==> config.mk <==
export PLATFORM = ihp-sg13g2
export DESIGN_NAME = spi_regbank
export DESIGN_NICKNAME = d
export VERILOG_FILES = /design/src/rtl/ascon_pkg.sv /design/src/rtl/spi_edge_det.sv /design/src/rtl/spi_regbank.sv
export SDC_FILE = /design/constraint.sdc
export NUM_CORES = 1
export LEC_CHECK = 0
export ABC_AREA = 1
export BUFFER_PORTS_ARGS = -buffer_cell sg13g2_buf_2
export CELL_PAD_IN_SITES_DETAIL_PLACEMENT = 2
export CELL_PAD_IN_SITES_GLOBAL_PLACEMENT = 2
export CORE_MARGIN = 24
export CORE_UTILIZATION = 30
export CTS_CLUSTER_SIZE = 5
export DETAILED_ROUTE_END_ITERATION = 7
export PLACE_DENSITY = 0.72
export SLEW_MARGIN = 20
export SYNTH_ARGS = -nofsm -noshare
export SYNTH_HDL_FRONTEND = slang
export SYNTH_SLANG_ARGS = --single-unit
==> constraint.sdc <==
create_clock -name clk -period 1.8 [get_ports clk]
set_input_delay 0.18 -clock clk [delete_from_list [all_inputs] [get_ports clk]]
set_output_delay 0.18 -clock clk [all_outputs]
set_load 0.02 [all_outputs]
==> src/rtl/ascon_pkg.sv <==
// Shared definitions for the SPI register bank: FSM states, command byte layout and
// the burst-address helper.
package ascon_pkg;

    typedef enum logic [1:0] {
        IDLE,
        CMD,
        DATA,
        SKIP
    } spi_state_e;

    localparam int unsigned CMD_W        = 8;
    localparam int unsigned CMD_RW_BIT   = 7;
    localparam int unsigned CMD_ADDR_MSB = 6;
    localparam int unsigned ADDR_W       = CMD_ADDR_MSB + 1;

    // Next burst address; anything at or past the last register wraps to 0.
    function automatic logic [ADDR_W-1:0] wrap_inc(input logic [ADDR_W-1:0] a,
                                                   input int unsigned n);
        return ((32'(a) + 32'd1) >= n) ? '0 : a + ADDR_W'(1);
    endfunction

endpackage

==> src/rtl/spi_edge_det.sv <==
// SPI clock edge detector: registered copy of the synchronised sck plus
// single-cycle rise/fall strobes.
module spi_edge_det (
    input  logic clk,
    input  logic rst,
    input  logic sck,
    output logic rise,
    output logic fall
);

    logic sck_prev;

    always_ff @(posedge clk) begin
        if (rst) begin
            sck_prev <= 1'b0;
        end else begin
            sck_prev <= sck;
        end
    end

    assign rise = sck & ~sck_prev;
    assign fall = ~sck & sck_prev;

endmodule

==> src/rtl/spi_regbank.sv <==
// SPI mode-0 target exposing NUM_REGS registers, shared with the accelerator through a
// writeback port. Define SPI_AUTOINC_EN for burst frames with auto-incrementing address.
module spi_regbank #(
    parameter int unsigned NUM_REGS = 3,
    parameter int unsigned REG_W    = 128,
    parameter int unsigned SEL_W    = 2
) (
    input  logic                      clk,
    input  logic                      rst,
    input  logic                      sck_sync,
    input  logic                      csb_sync,
    input  logic                      mosi_sync,
    output logic                      miso,
    input  logic                      wrback_en,
    input  logic [SEL_W-1:0]          wrback_sel,
    input  logic [REG_W-1:0]          wrback_val,
    output logic [NUM_REGS*REG_W-1:0] regs_flat,
    output logic                      spi_busy,
    output logic                      wr_collide
);

    import ascon_pkg::*;

    localparam int unsigned CNT_W = $clog2(REG_W);

    spi_state_e        state_q, state_d;
    logic [CNT_W-1:0]  cnt_q, cnt_d;
    logic [CMD_W-2:0]  cmd_q, cmd_d;
    logic [REG_W-1:0]  sr_q, sr_d;
    logic [ADDR_W-1:0] addr_q, addr_d;
    logic              wr_q, wr_d;
    logic              miso_q, miso_d;
    logic              busy_q;
    logic              collide_q;
    logic [REG_W-1:0]  regs_q [NUM_REGS];

    logic              rise, fall;
    logic [CMD_W-1:0]  cmd_full;
    logic [ADDR_W-1:0] load_addr;
    logic [REG_W-1:0]  snap;
    logic [REG_W-1:0]  commit_val;
    logic              commit;

    spi_edge_det u_edge_det (
        .clk  (clk),
        .rst  (rst),
        .sck  (sck_sync),
        .rise (rise),
        .fall (fall)
    );

    assign cmd_full   = {cmd_q, mosi_sync};
    assign commit_val = {sr_q[REG_W-2:0], mosi_sync};

    // Snapshot source: the addressed register, or zero for an invalid address.
    always_comb begin
        load_addr = cmd_full[CMD_ADDR_MSB:0];
`ifdef SPI_AUTOINC_EN
        if (state_q == DATA) begin
            load_addr = wrap_inc(addr_q, NUM_REGS);
        end
`endif
        snap = '0;
        for (int unsigned i = 0; i < NUM_REGS; i++) begin
            if (load_addr == ADDR_W'(i)) begin
                snap = regs_q[i];
            end
        end
    end

    always_comb begin
        state_d = state_q;
        cnt_d   = cnt_q;
        cmd_d   = cmd_q;
        sr_d    = sr_q;
        addr_d  = addr_q;
        wr_d    = wr_q;
        miso_d  = miso_q;
        commit  = 1'b0;
        if (csb_sync) begin
            state_d = IDLE;
            cnt_d   = '0;
            miso_d  = 1'b0;
        end else begin
            unique case (state_q)
                IDLE: begin
                    state_d = CMD;
                    cnt_d   = '0;
                end
                CMD: begin
                    if (rise) begin
                        cmd_d = cmd_full[CMD_W-2:0];
                        if (cnt_q == CNT_W'(CMD_W - 1)) begin
                            state_d = DATA;
                            cnt_d   = '0;
                            wr_d    = cmd_full[CMD_RW_BIT];
                            addr_d  = cmd_full[CMD_ADDR_MSB:0];
                            sr_d    = snap;
                            miso_d  = ~cmd_full[CMD_RW_BIT] & snap[REG_W-1];
                        end else begin
                            cnt_d = cnt_q + CNT_W'(1);
                        end
                    end
                end
                DATA: begin
                    if (rise) begin
                        sr_d = commit_val;
                        if (cnt_q == CNT_W'(REG_W - 1)) begin
                            cnt_d  = '0;
                            commit = wr_q && (32'(addr_q) < NUM_REGS);
`ifdef SPI_AUTOINC_EN
                            addr_d = load_addr;
                            sr_d   = snap;
                            miso_d = ~wr_q & snap[REG_W-1];
`else
                            state_d = SKIP;
                            miso_d  = 1'b0;
`endif
                        end else begin
                            cnt_d = cnt_q + CNT_W'(1);
                        end
                    end else if (fall) begin
                        // sr MSB is the bit the host samples on the coming rise
                        miso_d = ~wr_q & sr_q[REG_W-1];
                    end
                end
                SKIP: begin
                    miso_d = 1'b0;
                end
                default: begin
                    state_d = IDLE;
                end
            endcase
        end
    end

    always_ff @(posedge clk) begin
        if (rst) begin
            state_q   <= IDLE;
            cnt_q     <= '0;
            cmd_q     <= '0;
            sr_q      <= '0;
            addr_q    <= '0;
            wr_q      <= 1'b0;
            miso_q    <= 1'b0;
            busy_q    <= 1'b0;
            collide_q <= 1'b0;
            for (int unsigned i = 0; i < NUM_REGS; i++) begin
                regs_q[i] <= '0;
            end
        end else begin
            state_q <= state_d;
            cnt_q   <= cnt_d;
            cmd_q   <= cmd_d;
            sr_q    <= sr_d;
            addr_q  <= addr_d;
            wr_q    <= wr_d;
            miso_q  <= miso_d;
            busy_q  <= ~csb_sync;
            for (int unsigned i = 0; i < NUM_REGS; i++) begin
                if (commit && (32'(addr_q) == i)) begin
                    regs_q[i] <= commit_val;
                end else if (wrback_en && (32'(wrback_sel) == i)) begin
                    regs_q[i] <= wrback_val;
                end
            end
            if (commit && wrback_en && (32'(wrback_sel) == 32'(addr_q))) begin
                collide_q <= 1'b1;
            end
        end
    end

    for (genvar g = 0; g < NUM_REGS; g++) begin : g_flat
        assign regs_flat[g*REG_W +: REG_W] = regs_q[g];
    end

    assign miso       = miso_q;
    assign spi_busy   = busy_q;
    assign wr_collide = collide_q;

endmodule

==> metrics, run 1 <==
Mapped Avg Cell Area=14.3 sq um; Setup CP Type=in2reg; startpoint types=input port; Final Hold Viols=0; first-pass GRT wire length=301000 microns; WP data arrival=2.05 ns; routed vias=33300; unrepaired setup endpoints after global routing=true; dpl hpwl=169000 microns; die width=513 microns; initial antenna violation count=0; crit-path cells=dlygate4sd3_1 -> buf_4 -> inv_2 -> nor2_2 -> nand2b_2 -> inv_1 -> nand3_1 -> nor3_2 -> nor2_2 -> buf_4 -> buf_8 -> buf_4 -> nor2_1 -> nor2b_1 -> nor2b_1 -> nor2b_1; Max Cap Violations=0; share of post-route cells with drive strength above 1=30.6%; Remaining DRCs=0; # port buffers=522; Crit Reg-Reg Startpoint=cnt_q[1]$_SDFFE_PP0P_; CTS tree=built; slowest cell on the critical path=dlygate4sd3_1; Non-Filler Instances=6160; GRT Util Overall=9.95%; Tmin final=1.80 ns; core area=214000 sq um; Post-Synthesis Cells=4542; Initial DRT Pass Iterations=4; Synth area leaders=dfrbpq_1, nand2_1, nor2b_2, a21oi_1, buf_8; number of diodes=0; clk sinks=540; Die Y=513 microns; setup ws final=-0.00377 ns; Post-DRT Antenna Nets=0; crit-path max cell delay=0.35 ns; top-level I/O count=523; Power, Total=0.0353 W; area grow syn2layout=31.0%; Netlist cell types=33; TritonCTS buffer count=125; Filler Cell Count=14700; clock slew at reported path FFs=0.02 ns; Congestion Overflow GR=0; failing checks=fanout limit, setup timing; Hold Startpoint=mosi_sync; f_max=554 MHz; Clock Root Buffer=buf_16; Ys Warns=1; dpl cells=5927; most frequent cells in the layout=nand2_1, buf_2, tiehi, dfrbpq_1, a21oi_1; final worst-path cycle share=100%; Worst-Margin Slew=0.375 ns; Synth Flop Type=dfrbpq_1; CP startpoint=sck_sync; Pleak=8520 nW; most common cell after layout, fill and taps aside=nand2_1; peak supply drop=0.0251 V; Fin Hold WS=0.113 ns; Synth area leader=dfrbpq_1; placer congestion estimate=0.559; critical path peak fanout=8; Initial Util=30.3%; n_taps=0; Final Setup Violations=3; row count=122; outcome=complete, but fails checks; pins over their fanout limit=1; WL per Instance=34.0 microns; Yosys reg bits=540; Mapped Area=64900 sq um; post-synth top area share=40.8%; Die Area=263000 sq um; PwrDens=415 nW/um^2; DRT iter0 DRCs=1252; clock skew=0.0153 ns; vias per std cell=5.40; H-tree depth=4; Rel. slew slack=85.0%; Post-Route WL=209000 microns; clock buffer depth=3; fin. max-slew vios=0; critical path capture point type=register; post-synthesis sequential area ratio=40.8%; Clock Latency Late Sink=0.37 ns; WP data required=2.04 ns; # nets final=6294; min-delay worst type=in2reg; largest net degree at the start of global routing=17; vias in the first global route=36600; dpl ws=-0.247 ns
[metal layers]
metal / GRT usage [%] / vias to the layer above / wire length [microns]
Metal1: - / 17600 / -
Metal2: 24.1 / 15300 / 113000
Metal3: 16.3 / 303 / 92800
Metal4: 0.0999 / 4 / 3140
Metal5: 0 / - / 7
[report_power, final]
part | internal [W] | total (W) | switching (W)
clock network | 0.0104 | 0.0151 | 0.00473
logic | 0.00155 | 0.00338 | 0.00183
registers | 0.0166 | 0.0168 | 0.000208
total | 0.0285 | 0.0353 | 0.00677
[kinds of logic after synthesis]
| kind of cell | after synthesis | share of synthesized area (%) |
|---|---|---|
| other cells | 1 | 0.0112 |
| compound gates | 941 | 13.9 |
| buf+inv | 661 | 12.7 |
| xor+xnor | 2 | 0.0447 |
| flops | 540 | 40.8 |
| simple gates | 2397 | 32.5 |
[registers in the layout (all words and copies together) (netlist names), 2 cells and up]
name and flops:
cnt_q 7, cmd_q 7, addr_q 7, regs_q 384
state_q 2, sr_q 128
[critical path: cells and delay by family]
| family | cells | cell delay (ns) |
|---|---|---|
| buffers and inverters | 7 | 0.90 |
| and+or+nand+nor | 9 | 0.94 |
[worst paths after layout]
path | end | depth (start not counted) | slack [ns]
max | regs_q[2][3]$_DFFE_PP_ | 16 | -0.004
max reg2reg | regs_q[0][78]$_SDFFCE_PN0P_ | 16 | 0.03
min reg2reg | addr_q[4]$_SDFFE_PP0P_ | 2 | 0.28
min | addr_q[0]$_SDFFE_PP0P_ | 3 | 0.11
[area by class of cell]
class                   count  area [sq um]  share of cell area (%)
tie cells                 540          3920                    4.61
inverters                 303          1710                    2.01
clock buffers             129          5850                    6.88
flip-flops and latches    540         26500                    31.1
repair buffers           1308         16400                    19.3
multi-input cells        3340         30700                    36.1
[cell usage after synthesis (all sizes together), types with 67 or more instances]
library cell	count
buf	358
a22oi	127
nor2	416
nand3	142
dfrbpq	540
o21ai	276
a21o	67
nand2b	132
a21oi	467
nor2b	385
inv	303
nand2	1302
[per-stage QoR]
stage / TNS [ns] / util, % / cell area (sq um)
finish: -0.00554 / 39.7 / 85000
global route: -7.79 / 39.7 / 85000
CTS: 0 / 38.2 / 81900
detailed placement: -32.18 / 34.9 / 74800
global placement: -11.87 / 34.9 / 74800
floorplan: 0 / - / 68800
[what timing repair did]
item                                    in CTS  in global routing
setup buffers                               15                 36
gates cloned                                 0                  0
pin swaps                                   11                 81
endpoints found under the setup margin     350                435
hold endpoints to repair                    74                  2
hold buffers                                59                  2
gates resized for setup                     26                374
(Power assumes the default switching activity.)
==> run 2, diff against run 1 <==
==> constraint.sdc (replaced) <==
create_clock -name clk -period 1.8 [get_ports clk]
set_input_delay 0.09 -clock clk [delete_from_list [all_inputs] [get_ports clk]]
set_output_delay 0.09 -clock clk [all_outputs]
set_load 0.02 [all_outputs]
==> run 2 against run 1 <==
Against the previous run: the flow still finishes with violations (fanout limit, setup timing); clock skew decreased by 0.00064 ns; cell count increased by 0.63%; critical path depth increased by 2; first-iteration DRC count increased by 19%; wire length increased by 0.52%; register-to-register slack about the same; combinational power about the same; global-route usage about the same; sequential share of layout area decreased by 0.22 points; sequential power about the same; critical path type unchanged; critical endpoint is now regs_q[0][18]$_SDFFCE_PN0P_.
==> metrics, run 2 (synthesis gave the netlist of run 1 again) <==
most common cell after layout, fill and taps aside=nand2_1; vias in the first global route=36800; Congestion Overflow GR=0; # nets final=6332; Initial Util=30.3%; initial antenna violation count=1; Post-DRT Antenna Nets=0; largest net degree at the start of global routing=17; failing checks=fanout limit, setup timing; WP data required=2.05 ns; Final Hold Viols=0; share of post-route cells with drive strength above 1=30.6%; dpl hpwl=167000 microns; Final Setup Violations=1; pins over their fanout limit=1; Post-Route WL=210000 microns; max reg flops=384; TritonCTS buffer count=125; GRT Util Overall=9.96%; most frequent cells in the layout=nand2_1, buf_2, tiehi, dfrbpq_1, a21oi_1; Filler Cell Count=14600; n_taps=0; Largest regs=regs_q: 384 flops, sr_q: 128 flops; R2R Setup Slk=0.02 ns; f_max=555 MHz; H-tree depth=4; Setup CP Type=in2reg; slowest cell on the critical path=dlygate4sd3_1; DRT iter0 DRCs=1484; Clock Latency Late Sink=0.37 ns; PwrDens=413 nW/um^2; design area=85600 sq um; Tmin final=1.80 ns; CTS tree=built; Remaining DRCs=0; routed vias=33600; placed cell areas=73800 sq um; outcome=complete, but fails checks; startpoint types=input port; core area=214000 sq um; area grow syn2layout=31.9%; vias per std cell=5.43; row count=122; Max Cap Violations=0; fin. max-slew vios=0; min-delay worst type=in2reg; peak supply drop=0.0258 V; Die Y=513 microns; Clock Root Buffer=buf_16; unrepaired setup endpoints after global routing=true; Worst-Margin Slew=0.367 ns; top-level I/O count=523; critical path capture point type=register; clock slew at reported path FFs=0.02 ns; Rel. slew slack=85.4%; Initial DRT Pass Iterations=5; WL per Instance=33.9 microns; crit-path cells=dlygate4sd3_1 -> buf_2 -> inv_2 -> nor2_2 -> nand2b_2 -> nor2_2 -> nand2_2 -> nor3_2 -> nand2_2 -> o21ai_1 -> nor2_2 -> buf_8 -> inv_16 -> buf_8 -> buf_8 -> buf_8 -> nand2_2 -> nand2_1; setup ws final=-0.00193 ns; crit-path max cell delay=0.41 ns; Core Util, Final=39.9%; WP data arrival=2.05 ns; CP dominant cell by count=buf_8; final worst-path cycle share=100%; first-pass GRT wire length=301000 microns; critical path peak fanout=8; clock skew=0.0147 ns; Pleak=8510 nW; # port buffers=522; clock buffer depth=3; die width=513 microns; Die Area=263000 sq um; Top reg by flops=regs_q; clk sinks=540; placer congestion estimate=0.558
==> run 2: cell types whose count changed in the layout (fill, tap and decap cells not counted), moves of 7 or more <==
cell           change
nand2_2           +24
buf_16             -7
a21oi_2           -18
buf_1             -26
dlygate4sd3_1     +72
nor2_2            +28
buf_2             +10
nand2_1           -24
nor2b_2            -9
buf_8              -7
nor2b_1            +9
nor2_1            -28
a21oi_1           +18
==> run 2: layer usage <==
metal   share of wire, %  vias up  wire (microns)  GRT usage, %
Metal1                 -    17700               -             -
Metal2                55    15600          116000          24.4
Metal3                44      340           92100          16.1
Metal4               1.2        0            2510        0.0609
Metal5                 0        -               0             0
==> run 2: final cells by class <==
cell class	count	area (sq um)	share of cell area (%)
antenna	1	5.44	0.00636
clock buffer	129	5850	6.84
inverter	303	1710	2.00
multi-input combinational	3340	30700	35.9
sequential	540	26500	30.9
tie	540	3920	4.58
timing repair buffer	1346	16900	19.8
==> run 2: report_power, final <==
group	switching (W)	total, W	internal (W)
Clock	0.00476	0.0151	0.0104
Combinational	0.00184	0.00339	0.00155
Sequential	0.000209	0.0168	0.0166
Total	0.00681	0.0353	0.0285
==> run 2: repair_timing <==
action                                  CTS  global route
setup buffers                             4            45
gates resized for setup                  26           500
endpoints found under the hold margin   342             0
endpoints found under the setup margin  222           456
pin swaps                                 2            76
hold buffers                            133             0
==> run 2: worst paths after layout <==
path                                        startpoint                          end  cells past startpoint
worst max-delay path                          sck_sync  regs_q[0][18]$_SDFFCE_PN0P_                     18
worst min-delay path                         wrback_en      wr_collide$_SDFFE_PP0P_                      5
worst max register to register   cnt_q[0]$_SDFFE_PP0P_      regs_q[2][56]$_DFFE_PP_                     13
worst min register to register  addr_q[4]$_SDFFE_PP0P_       addr_q[4]$_SDFFE_PP0P_                      2
==> run 2: worst max-delay path: cells and delay by family <==
kind | cells | cell delay, ns
AO/OA/AOI/OAI | 1 | 0.17
buffers and inverters | 8 | 0.98
AND/OR/NAND/NOR | 9 | 0.78
==> run 2: through the flow <==
step | hold slack, ns | total power (W) | setup WS, ns | cells | TNS, ns
2_1_floorplan | 0.151 | 0.0188 | 0.369 | 5081 | 0
3_3_place_gp | 0.278 | 0.0197 | -0.0141 | 5884 | -0.117
3_5_place_dp | 0.285 | 0.0198 | -0.145 | 5889 | -6.33
4_1_cts | 0.0101 | 0.0352 | 0.00100 | 6155 | 0
5_1_grt | 0.0123 | 0.0364 | -0.0978 | 6198 | -8.77
6_report | 0.118 | 0.0353 | -0.00193 | 6199 | -0.00193
==> run 3, diff against run 2 <==
--- a/config.mk
+++ b/config.mk
@@ -11,9 +11,11 @@
 export CELL_PAD_IN_SITES_GLOBAL_PLACEMENT = 2
 export CORE_MARGIN = 24
 export CORE_UTILIZATION = 30
+export CTS_BUF_LIST = sg13g2_buf_2
 export CTS_CLUSTER_SIZE = 5
 export DETAILED_ROUTE_END_ITERATION = 7
 export PLACE_DENSITY = 0.72
+export SKIP_LAST_GASP = 1
 export SLEW_MARGIN = 20
 export SYNTH_ARGS = -nofsm -noshare
 export SYNTH_HDL_FRONTEND = slang
==> run 3 against run 2 <==
Against the previous run: register-to-register slack barely moved; design area fell by 0.35%; worst setup slack improved by 0.013 ns; count of clock-buffer cells in the layout up 80; the flow finishes with violations (fanout limit); total power shrank 25%; fmax up 0.75%; flip-flop and latch count stayed put; first-iteration DRC count up 6.9%.
==> metrics, run 3 (synthesis gave the netlist of run 1 again) <==
reg2reg path depth=15; WL per Instance=33.4 microns; crit-path cells=inv_4 -> nand3_1 -> buf_1 -> nor2_1 -> nand3_1 -> nor3_2 -> nor2_2 -> buf_8 -> buf_1 -> buf_4 -> buf_8 -> nor2_1 -> nor2b_2 -> nor2b_2 -> nor2b_2; WP data required=2.45 ns; TritonCTS buffer count=198; vias per std cell=5.37; peak supply drop=0.0137 V; Pleak=8450 nW; die width=513 microns; clock buffer depth=4; R2R Setup Slk=0.01 ns; Remaining DRCs=0; final worst-path cycle share=99.4%; Congestion Overflow GR=0; # nets final=6593; startpoint types=register; Fin Setup TNS=0 ns; # port buffers=522; Top reg by flops=regs_q; critical path buffer and inverter count=6; setup ws final=0.0115 ns; worst setup path end=regs_q[2][27]$_DFFE_PP_; cell family with most CP delay=simple AND/OR/NAND/NOR gates; routed vias=35100; GRT Util Overall=10.2%; f_max=559 MHz; Post-Route WL=218000 microns; critical path capture point type=register; outcome=complete, but fails checks; Rel. slew slack=84.1%; Initial Util=30.3%; Crit Reg-Reg Startpoint=state_q[0]$_SDFFE_PP0P_; CP dominant cell by count=nor2b_2; WP data arrival=2.44 ns; share of post-route cells with drive strength above 1=30.2%; failing checks=fanout limit; max reg flops=384; Setup CP Type=reg2reg; clock slew at reported path FFs=0.05 ns; Power, Total=0.0266 W; n_taps=0; PwrDens=312 nW/um^2; vias in the first global route=38200; Final Hold Viols=0; Initial DRT Pass Iterations=5; Die Y=513 microns; DRT iter0 DRCs=1586; dpl ws=-0.145 ns; H-tree depth=5; most common cell after layout, fill and taps aside=nand2_1; area grow syn2layout=31.4%; Largest regs=regs_q: 384 flops, sr_q: 128 flops; Fin Hold WS=0.309 ns; core area=214000 sq um; Clock Latency Late Sink=0.78 ns; number of diodes=0; critical path peak fanout=8; WP depth=15; Max Cap Violations=0; CP startpoint=state_q[0]$_SDFFE_PP0P_; most frequent cells in the layout=nand2_1, buf_2, tiehi, dfrbpq_1, a21oi_1; clk sinks=540; dpl hpwl=167000 microns; Final Setup Violations=0; pins over their fanout limit=1; first-pass GRT wire length=310000 microns; Tmin final=1.79 ns; largest net degree at the start of global routing=17; crit-path max cell delay=0.21 ns; r2r endpoint=regs_q[2][27]$_DFFE_PP_; min-delay worst type=reg2reg; unrepaired setup endpoints after global routing=true; Die Area=263000 sq um; Clock Root Buffer=buf_2; placer congestion estimate=0.558; initial antenna violation count=2; top-level I/O count=523; row count=122; slowest cell on the critical path=dfrbpq_2; Post-DRT Antenna Nets=0; fin. max-slew vios=0; clock skew=0.0431 ns; CTS tree=built; Worst-Margin Slew=0.399 ns
run 3: cell types whose count changed in the layout (fill, tap and decap cells not counted), sizes merged:
cell and change:
dlygate4sd3 +162, buf +106, inv +72, antennanp -1
run 3: layout make-up:
cell class / count / area [sq um]
Clock buffer: 209 / 1900
Clock inverter: 72 / 434
Fill cell: 14800 / 129000
Inverter: 303 / 1710
Multi-Input combinational cell: 3340 / 30700
Sequential cell: 540 / 26500
Tie cell: 540 / 3920
Timing Repair Buffer: 1534 / 20200
run 3: tightest hold or removal path, cell delays in order (launching register included):
cell	delay [ns]
dfrbpq_1	0.17
inv_1	0.04
a21oi_1	0.06
run 3: routing by layer:
metal	global-route usage [%]	wire length, microns	vias to the layer above
Metal5	0	14	-
Metal4	0.0827	3140	2
Metal3	16.4	94400	399
Metal2	25.2	121000	16400
Metal1	-	-	18300
run 3: worst min-delay path by stage:
stage                                      start                        endpoint  cells past startpoint
final                     addr_q[4]$_SDFFE_PP0P_          addr_q[4]$_SDFFE_PP0P_                      2
after CTS                        wrback_val[111]    regs_q[1][111]$_SDFFCE_PN0P_                      8
after global routing               wrback_sel[1]     regs_q[1][27]$_SDFFCE_PN0P_                      9
after detailed placement                sck_sync  u_edge_det.sck_prev$_SDFF_PP0_                      3
after floorplan                         csb_sync             spi_busy$_SDFF_PP0_                      1
after global placement                  sck_sync  u_edge_det.sck_prev$_SDFF_PP0_                      3
run 3: power by group:
group	switching, W	internal (W)
sequential	0.000212	0.0165
clock	0.00382	0.00243
combinational	0.00190	0.00181
run 3: per-stage QoR:
step	utilization, %	std cells	area [sq um]
2_1_floorplan	-	5081	68800
3_3_place_gp	34.4	5884	73700
3_5_place_dp	34.4	5889	73800
4_1_cts	38.1	6478	81600
5_1_grt	39.8	6538	85300
6_report	39.8	6538	85300
run 3: timing repair:
item,in CTS,in global routing
endpoints found under the hold margin,439,18
cloned,0,0
resized for setup,112,396
pin swaps,10,66
hold buffers,281,14
endpoints found under the setup margin,360,452
setup buffers,27,57
